File: src/rtl/mc_ctrl_pkg.sv
// Shared encodings for the multi-cycle RV32I control unit and its datapath:
// FSM states, instruction classes, mux selects and opcode constants.
package mc_ctrl_pkg;

    typedef enum logic [2:0] {
        StFetch  = 3'd0,
        StDecode = 3'd1,
        StExec   = 3'd2,
        StMem    = 3'd3,
        StWb     = 3'd4,
        StTrap   = 3'd5
    } state_e;

    typedef enum logic [3:0] {
        ClsNone   = 4'd0,
        ClsR      = 4'd1,
        ClsIArith = 4'd2,
        ClsLoad   = 4'd3,
        ClsStore  = 4'd4,
        ClsBranch = 4'd5,
        ClsJal    = 4'd6,
        ClsJalr   = 4'd7,
        ClsLui    = 4'd8,
        ClsAuipc  = 4'd9
    } inst_cls_e;

    localparam logic [1:0] AluAdd  = 2'b00;
    localparam logic [1:0] AluSub  = 2'b01;
    localparam logic [1:0] AluFunc = 2'b10;
    localparam logic [1:0] AluImm  = 2'b11;

    localparam logic [1:0] PcPlus4  = 2'b00;
    localparam logic [1:0] PcBranch = 2'b01;
    localparam logic [1:0] PcJalr   = 2'b10;

    localparam logic [1:0] WbAlu  = 2'b00;
    localparam logic [1:0] WbMem  = 2'b01;
    localparam logic [1:0] WbLink = 2'b10;
    localparam logic [1:0] WbImm  = 2'b11;

    localparam logic [6:0] OpcR      = 7'b0110011;
    localparam logic [6:0] OpcIArith = 7'b0010011;
    localparam logic [6:0] OpcLoad   = 7'b0000011;
    localparam logic [6:0] OpcStore  = 7'b0100011;
    localparam logic [6:0] OpcBranch = 7'b1100011;
    localparam logic [6:0] OpcJal    = 7'b1101111;
    localparam logic [6:0] OpcJalr   = 7'b1100111;
    localparam logic [6:0] OpcLui    = 7'b0110111;
    localparam logic [6:0] OpcAuipc  = 7'b0010111;

endpackage

File: src/rtl/mc_decode.sv
// Combinational instruction classifier: maps opcode/funct fields to an
// instruction class and flags encodings the control unit does not support.
module mc_decode
    import mc_ctrl_pkg::*;
#(
    parameter bit EXT_JALR = 1'b1
) (
    input  logic [6:0] opcode_i,
    input  logic [2:0] funct3_i,
    input  logic [6:0] funct7_i,
    output logic [3:0] cls_o,
    output logic       illegal_o
);

    logic f7_ok;
    logic f3_sub_ok;
    logic is_shift;

    assign f7_ok     = (funct7_i == 7'h00) || (funct7_i == 7'h20);
    assign f3_sub_ok = (funct3_i == 3'b000) || (funct3_i == 3'b101);
    assign is_shift  = (funct3_i == 3'b001) || (funct3_i == 3'b101);

    always_comb begin
        cls_o     = ClsNone;
        illegal_o = 1'b0;
        case (opcode_i)
            OpcR: begin
                cls_o     = ClsR;
                illegal_o = !f7_ok || ((funct7_i == 7'h20) && !f3_sub_ok);
            end
            OpcIArith: begin
                cls_o     = ClsIArith;
                illegal_o = is_shift && !f7_ok;
            end
            OpcLoad:   cls_o = ClsLoad;
            OpcStore:  cls_o = ClsStore;
            OpcBranch: cls_o = ClsBranch;
            OpcJal:    cls_o = ClsJal;
            OpcJalr: begin
                if (EXT_JALR) cls_o = ClsJalr;
                else          illegal_o = 1'b1;
            end
            OpcLui: begin
                if (EXT_JALR) cls_o = ClsLui;
                else          illegal_o = 1'b1;
            end
            OpcAuipc: begin
                if (EXT_JALR) cls_o = ClsAuipc;
                else          illegal_o = 1'b1;
            end
            default: illegal_o = 1'b1;
        endcase
    end

endmodule

File: src/rtl/mc_control_fsm.sv
// Multi-cycle RV32I control FSM: FETCH/DECODE/EXEC/MEM/WB sequencing with a
// variable-latency memory handshake, timeout trap and sticky trap causes.
module mc_control_fsm
    import mc_ctrl_pkg::*;
#(
    parameter int unsigned MEM_TIMEOUT = 255,
    parameter bit          EXT_JALR    = 1'b1
) (
    input  logic       clk,
    input  logic       rst,
    input  logic [6:0] opcode,
    input  logic [2:0] funct3,
    input  logic [6:0] funct7,
    input  logic       branch_taken,
    input  logic       mem_ready,
    output logic       mem_req,
    output logic       mem_we,
    output logic       mem_is_fetch,
    output logic       ir_write,
    output logic       pc_write,
    output logic [1:0] pc_sel,
    output logic       alu_src_a,
    output logic       alu_src_b,
    output logic [1:0] alu_op,
    output logic       reg_write,
    output logic [1:0] wb_sel,
    output logic [2:0] state,
    output logic       illegal,
    output logic       mem_timeout
);

    localparam int unsigned    CntW     = (MEM_TIMEOUT > 0) ? $clog2(MEM_TIMEOUT + 1) : 1;
    localparam logic [CntW-1:0] CntLimit = CntW'(MEM_TIMEOUT);

    state_e          state_q, state_d;
    logic [CntW-1:0] cnt_q, cnt_d;
    logic            illegal_q, illegal_d;
    logic            timeout_q, timeout_d;

    logic [3:0] cls_raw;
    inst_cls_e  cls;
    logic       dec_illegal;
    logic       waiting;
    logic       expired;

    mc_decode #(
        .EXT_JALR (EXT_JALR)
    ) u_decode (
        .opcode_i  (opcode),
        .funct3_i  (funct3),
        .funct7_i  (funct7),
        .cls_o     (cls_raw),
        .illegal_o (dec_illegal)
    );

    assign cls     = inst_cls_e'(cls_raw);
    assign waiting = ((state_q == StFetch) || (state_q == StMem)) && !mem_ready;
    // A ready on the boundary cycle completes the access instead of trapping.
    assign expired = waiting && (cnt_q == CntLimit);

    always_comb begin
        state_d   = state_q;
        cnt_d     = waiting ? cnt_q + CntW'(1) : '0;
        illegal_d = illegal_q;
        timeout_d = timeout_q;
        unique case (state_q)
            StFetch: begin
                if (mem_ready) state_d = StDecode;
            end
            StDecode: begin
                if (dec_illegal) begin
                    state_d   = StTrap;
                    illegal_d = 1'b1;
                end else begin
                    state_d = StExec;
                end
            end
            StExec: begin
                unique case (cls)
                    ClsLoad, ClsStore: state_d = StMem;
                    ClsBranch:         state_d = StFetch;
                    default:           state_d = StWb;
                endcase
            end
            StMem: begin
                if (mem_ready) state_d = (cls == ClsLoad) ? StWb : StFetch;
            end
            StWb:    state_d = StFetch;
            StTrap:  state_d = StTrap;
            default: state_d = StFetch;
        endcase
        if (expired) begin
            state_d   = StTrap;
            timeout_d = 1'b1;
        end
        if (state_d == StTrap) cnt_d = '0;
    end

    always_ff @(posedge clk) begin
        if (rst) begin
            state_q   <= StFetch;
            cnt_q     <= '0;
            illegal_q <= 1'b0;
            timeout_q <= 1'b0;
        end else begin
            state_q   <= state_d;
            cnt_q     <= cnt_d;
            illegal_q <= illegal_d;
            timeout_q <= timeout_d;
        end
    end

    // Reset forces every output low in the same cycle, abandoning any access.
    always_comb begin
        mem_req      = 1'b0;
        mem_we       = 1'b0;
        mem_is_fetch = 1'b0;
        ir_write     = 1'b0;
        pc_write     = 1'b0;
        pc_sel       = PcPlus4;
        alu_src_a    = 1'b0;
        alu_src_b    = 1'b0;
        alu_op       = AluAdd;
        reg_write    = 1'b0;
        wb_sel       = WbAlu;
        state        = 3'd0;
        illegal      = 1'b0;
        mem_timeout  = 1'b0;
        if (!rst) begin
            state       = state_q;
            illegal     = illegal_q;
            mem_timeout = timeout_q;
            unique case (state_q)
                StFetch: begin
                    mem_req      = 1'b1;
                    mem_is_fetch = 1'b1;
                    ir_write     = mem_ready;
                    pc_write     = mem_ready;
                end
                StExec: begin
                    unique case (cls)
                        ClsR: alu_op = AluFunc;
                        ClsIArith: begin
                            alu_src_b = 1'b1;
                            alu_op    = AluImm;
                        end
                        ClsLoad, ClsStore: alu_src_b = 1'b1;
                        ClsBranch: begin
                            alu_op   = AluSub;
                            pc_sel   = PcBranch;
                            pc_write = branch_taken;
                        end
                        ClsJal: begin
                            pc_sel   = PcBranch;
                            pc_write = 1'b1;
                        end
                        ClsJalr: begin
                            alu_src_b = 1'b1;
                            pc_sel    = PcJalr;
                            pc_write  = 1'b1;
                        end
                        ClsAuipc: begin
                            alu_src_a = 1'b1;
                            alu_src_b = 1'b1;
                        end
                        default: ;
                    endcase
                end
                StMem: begin
                    mem_req = 1'b1;
                    mem_we  = (cls == ClsStore);
                end
                StWb: begin
                    reg_write = 1'b1;
                    unique case (cls)
                        ClsLoad:         wb_sel = WbMem;
                        ClsJal, ClsJalr: wb_sel = WbLink;
                        ClsLui:          wb_sel = WbImm;
                        default:         wb_sel = WbAlu;
                    endcase
                end
                default: ;
            endcase
        end
    end

endmodule

File: config.mk
export PLATFORM = ihp-sg13g2
export DESIGN_NAME = mc_control_fsm
export DESIGN_NICKNAME = d
export VERILOG_FILES = /design/src/rtl/mc_ctrl_pkg.sv /design/src/rtl/mc_decode.sv /design/src/rtl/mc_control_fsm.sv
export SDC_FILE = /design/constraint.sdc
export NUM_CORES = 1
export LEC_CHECK = 0
export BUFFER_PORTS_ARGS = -buffer_cell sg13g2_buf_2
export CAP_MARGIN = 10
export CORE_UTILIZATION = 50
export CTS_BUF_LIST = sg13g2_buf_8 sg13g2_buf_16
export DETAILED_ROUTE_END_ITERATION = 10
export PLACE_DENSITY = 0.86
export SETUP_SLACK_MARGIN = 0.5
export SYNTH_ARGS = -nofsm -noshare
export SYNTH_HDL_FRONTEND = slang
export SYNTH_HIERARCHICAL = 1
export SYNTH_SLANG_ARGS = --single-unit
File: constraint.sdc
create_clock -name clk -period 2.3 [get_ports clk]
set_input_delay 0.23 -clock clk [delete_from_list [all_inputs] [get_ports clk]]
set_output_delay 0.23 -clock clk [all_outputs]
set_load 0.02 [all_outputs]
=== Yosys cells after proc, flatten, opt, wreduce, memory -nomap -nowiden ===
Index checks and enable logic that the tools add are counted.

* Add/sub/neg operators: 1
* $mul: 0
* Divide/modulo/power cells: 0
* $lt $le $gt $ge: 0
* Equal/unequal tests: 28
* Shift-type cells: 0
* Multiplexer cells: 40
* Bitwise logic cells: 1
* Reductions and logical operators: 23

{| class="wikitable"
|+ Operator list
! kind !! count
|-
| one-hot mux 4 bit (9 select lines) || 1
|-
| equality test 7 x 6 -> 1 bit (second input constant) || 4
|-
| equality test 7 bit (second input constant) || 3
|-
| 2-to-1 mux 1 bit || 19
|-
| 2-to-1 mux 3 bit || 6
|-
| equality test 4 x 3 -> 1 bit (second input constant) || 4
|-
| one-hot mux 3 bit (5 select lines) || 1
|-
| equality test 7 x 5 -> 1 bit (second input constant) || 2
|-
| equality test 3 bit (second input constant) || 4
|-
| 2-to-1 mux 2 bit || 6
|-
| one-hot mux 2 bit (3 select lines) || 2
|-
| adder 8 x 1 -> 8 bit (second input constant) || 1
|-
| equality test 4 x 2 -> 1 bit (second input constant) || 2
|-
| equality test 4 bit (second input constant) || 2
|-
| equality test 8 bit (second input constant) || 1
|-
| OR reduction 2 bit || 4
|-
| equality test 7 x 2 -> 1 bit (second input constant) || 1
|-
| zero test 7 bit || 1
|-
| OR reduction 7 bit || 1
|-
| equality test 3 x 1 -> 1 bit (second input constant) || 2
|-
| equality test 3 x 2 -> 1 bit (second input constant) || 2
|-
| zero test 3 bit || 2
|-
| one-hot mux 3 bit (2 select lines) || 1
|-
| logical OR 1 bit || 5
|-
| 10 further kinds || 16
|}

* Flip-flop bits (word level): 13
* Bits in latches: 0
* RAM bits: 0
* Bits in read-only memories: 0
* Input port bits: 21
* Output and inout port bits: 19
* Logic and storage cells: 97
* Memories kept: 0

=== Logic depth before layout (Yosys ltp) ===
* Depth in word-level cells: 11
* Mapped depth: 9
* Depth with buffers taken out: 8

=== By module ===
The synthesis kept the hierarchy.

{| class="wikitable"
|+ Modules (own cells, without submodules)
! module !! times used !! cells each !! area each (sq um) !! seq. area each (sq um)
|-
| mc_control_fsm || 1 || 126 || 1,752.6 || 636.9
|-
| mc_decode || 1 || 32 || 319.3 || 0.0
|}

=== Worst setup path before layout ===
No wires, ideal clock.

* Kind: input-to-output
* Start: input port opcode[2]
* End: output port alu_src_b
* Data arrival time: 1.162 ns
* Data required time: 2.070 ns
* Slack: 0.908 ns
* Stages: 9
* Path buffers: 1
* Cells stage by stage: nand2b_2 o21ai_1 a22oi_1 nor3_2 buf_4 nor2b_1 a21oi_1 or2_1 a21oi_1

* Word-level cells in the longest chain between the ends: 7
* Elaborated cells between the ends (all ways): 19
* Those cells by class: 14 x eq/ne; 4 x mux; 1 x reduce/logical

{| class="wikitable"
|+ Ends and longest elaborated chain
! item !! line !! source
|-
| start: declaration || mc_control_fsm.sv:11 || <nowiki>input logic [6:0] opcode,</nowiki>
|-
| equality test 7 x 5 -> 1 bit (tied with other cells) || mc_decode.sv:26 || <nowiki>case (opcode_i)</nowiki>
|-
| one-hot mux 4 bit (9 select lines) * || mc_decode.sv:26 ||
|-
| via cls[0] || mc_control_fsm.sv:41 || <nowiki>inst_cls_e cls;</nowiki>
|-
| equality test 4 x 2 -> 1 bit (tied with other cells) || mc_control_fsm.sv:141 || <nowiki>unique case (cls)</nowiki>
|-
| OR reduction 5 bit (no source line) * || - ||
|-
| 2-to-1 mux 1 bit * || mc_control_fsm.sv:141 ||
|-
| 2-to-1 mux 1 bit * || mc_control_fsm.sv:133 || <nowiki>unique case (state_q)</nowiki>
|-
| 2-to-1 mux 1 bit * || mc_control_fsm.sv:129 || <nowiki>if (!rst) begin</nowiki>
|-
| end: declaration || mc_control_fsm.sv:23 || <nowiki>output logic alu_src_b,</nowiki>
|}

Mark *: on every way through the listed nets, which the timed path passes. The rest lies on a longest branch.

=== Final worst setup path ===
Same ends and word-level chain as after synthesis.

==> flow_summary.json <==
{
  "postRouteAntennaNets": 0,
  "wl_um": 4370,
  "place.gp.congestion": 0.580,
  "startpoint_type": "input port",
  "whs_ns": 0.274,
  "grt_pass1_vias": 1130,
  "power_leakage_nw": 94.6,
  "portBuffers": 39,
  "hold_class": "input port to register",
  "cpPeakStageDelay_ns": 0.15,
  "drive_gt1_share_pct": 24.4,
  "multiInputGateArea_um2": 1280,
  "clk_pin_slew_ns": 0.03,
  "htree_levels": 1,
  "drv_fanout": 0,
  "start_util_pct": 53.7,
  "rows": 16,
  "path_buf_inv": 3,
  "grt_overflow_total": 0,
  "end_kind": "output pin",
  "die-width_um": 99.4,
  "post_synth_xor_area_fraction_pct": 7.01,
  "pin_count": 40,
  "final_cell_mix": "buf_2, nor2_1, nor2b_1",
  "antenna_cells": 0,
  "grt_pass1_wl_um": 7090,
  "synthMuxAreaShare_pct": 0.876,
  "grt_antenna_before_repair": 0,
  "syn_to_final_growth_pct": 22.9,
  "worstMarginPinSlew_ns": 0.457,
  "rsz0062_at_grt": "no",
  "r2r_start": "state_q[1]",
  "worstHoldPathCells": 2,
  "netlist_instances": 158,
  "rrSetupSlack_ns": 1.26,
  "core-area_um2": 3860,
  "critPathKind": "input port to output pin",
  "final-setup-viol-count": 0,
  "drc": 0,
  "r2r_cells": 5,
  "synth_comb_area_leader": "simple AND/OR/NAND/NOR gates",
  "yosysWarnings": 4,
  "crit_top_cell": "buf_2",
  "die_y_um": 99.4,
  "hpwl_um": 3710,
  "path_cells": "buf_2 > nand2b_2 > o21ai_1 > a22oi_1 > nor3_2 > buf_2 > nor2b_2 > a21oi_1 > or2_1 > a21oi_1 > buf_2",
  "drt_iter0_drc": 69,
  "fmax_ghz": 0.607,
  "nFillCells": 204,
  "status": "completed",
  "whs_endpoint": "timeout_q",
  "syn_area_um2": 2070,
  "clock-root-buffer": "buf_8",
  "yosys.area_share.simple_pct": 41.9,
  "finalSetupTns_ns": 0,
  "cts_tree": "built",
  "hold_viol": 0,
  "seq_area_um2": 637,
  "cts_buffer_depth": 2,
  "irDropWorstVdd_v": 0.00233,
  "wl_per_cell_um": 20.5,
  "reg2reg_to": "cnt_q[6]",
  "skew_ns": 0.000765,
  "syn_avg_cell_area_um2": 13.1,
  "dieArea_um2": 9880,
  "grt_usage_pct": 6.53,
  "synthFlopType": "dfrbpq_1",
  "route.vias.total": 1191,
  "grt_max_degree": 9,
  "layout_commonest_cell": "buf_2",
  "path_max_fanout": 6,
  "drtPass1Iterations": 4,
  "fin_cells": 213,
  "insertion_delay_ns": 0.13,
  "timing.final.ws_setup_ns": 0.652,
  "cp.arrival_ns": 1.42,
  "critPathSlowestCell": "buf_2",
  "max_cap_violations": 0,
  "min_period_ns": 1.65,
  "min_from": "rst",
  "synth-compound-area-share_pct": 11.9,
  "ys_seq_area_share_pct": 30.7,
  "nWellTaps": 0,
  "vias_per_cell": 5.59,
  "post-route-period-util_pct": 71.7,
  "drv_slew": 0,
  "crit_required_ns": 2.07,
  "dp_worst_setup_slack_ns": 0.604,
  "synth_cell_types": 36,
  "slew_headroom_pct": 81.8,
  "cts_buffers": 3,
  "powerDensity_nw_per_um2": 216,
  "layout.nets": 235,
  "postCtsSetupBuffers": 0,
  "ys_ff_latch": 13,
  "clock_sinks": 13,
  "path_delay_family": "simple AND/OR/NAND/NOR gates",
  "dp.cells": 209
}
[per-stage QoR]
step	cell area (um^2)	total power (W)	utilization, %
detailed placement	2460	0.000402	63.8
global route	2550	0.000572	65.9
CTS	2540	0.000554	65.8
finish	2550	0.000550	65.9
global placement	2460	0.000398	63.8
floorplan	2160	0.000374	-
[logic make-up after synthesis]
family	count (synthesis)
xor+xnor	10
flops	13
buf+inv	16
other cells	1
mux	1
simple gates	93
compound gates	24
[worst max path at each step]
stage	from	to	slack [ns]	cells past startpoint
after floorplan	opcode[2]	alu_src_b	0.91	9
after global placement	opcode[2]	alu_src_b	0.65	11
after detailed placement	opcode[2]	alu_src_b	0.60	11
after CTS	opcode[2]	alu_src_b	0.60	11
after global routing	opcode[2]	alu_src_b	0.51	11
final	opcode[2]	alu_src_b	0.65	11
[routing by layer]
metal   wire, um  track usage [%]
Metal4       165                0
Metal3      1590             8.51
Metal2      2610             19.0
Metal5         0                0
[report_power, final]
part           internal [W]  switching (W)  total [W]
Combinational     0.0000358      0.0000457  0.0000816
Clock             0.0000975      0.0000530   0.000151
Sequential         0.000315     0.00000354   0.000318
[state kept, by name, summed over array words and instances, names as in the netlist]
signal and flops:
cnt_q 8, illegal_q 1, timeout_q 1, state_q 3
[synth_stat cells (2+ instances only)]
library cell | instances | share of area (%)
o21ai_1 | 5 | 2.2
nand2b_1 | 7 | 3.1
buf_2 | 2 | 0.88
or2_1 | 2 | 0.88
xnor2_1 | 5 | 3.5
a21oi_1 | 11 | 4.8
a22oi_1 | 3 | 1.6
nor2_1 | 25 | 8.8
nor4_1 | 4 | 2.1
inv_1 | 8 | 2.1
a221oi_1 | 2 | 1.4
nand2_1 | 8 | 2.8
nor3_1 | 8 | 3.5
buf_4 | 4 | 2.8
xor2_1 | 5 | 3.5
and2_1 | 6 | 2.6
nand2b_2 | 2 | 1.4
a21o_1 | 2 | 1.2
dfrbpq_1 | 13 | 31
nor4_2 | 2 | 2.1
nand3_1 | 5 | 2.2
nor2b_1 | 15 | 6.6
[cell type report]
cell class              instances  area share, %
clock inverters                 1          0.214
inverters                       8           1.71
multi-input cells             128           50.3
tie cells                      13           3.71
flip-flops and latches         13           25.0
clock buffers                   3           2.78
repair buffers                 47           16.3
[timing repair]
item / in CTS / in global routing
endpoints found under the hold margin: 0 / 0
hold buffers: 0 / 0
resized for setup: 0 / 2
setup endpoints to repair: 0 / 1
(Power assumes the default switching activity.)
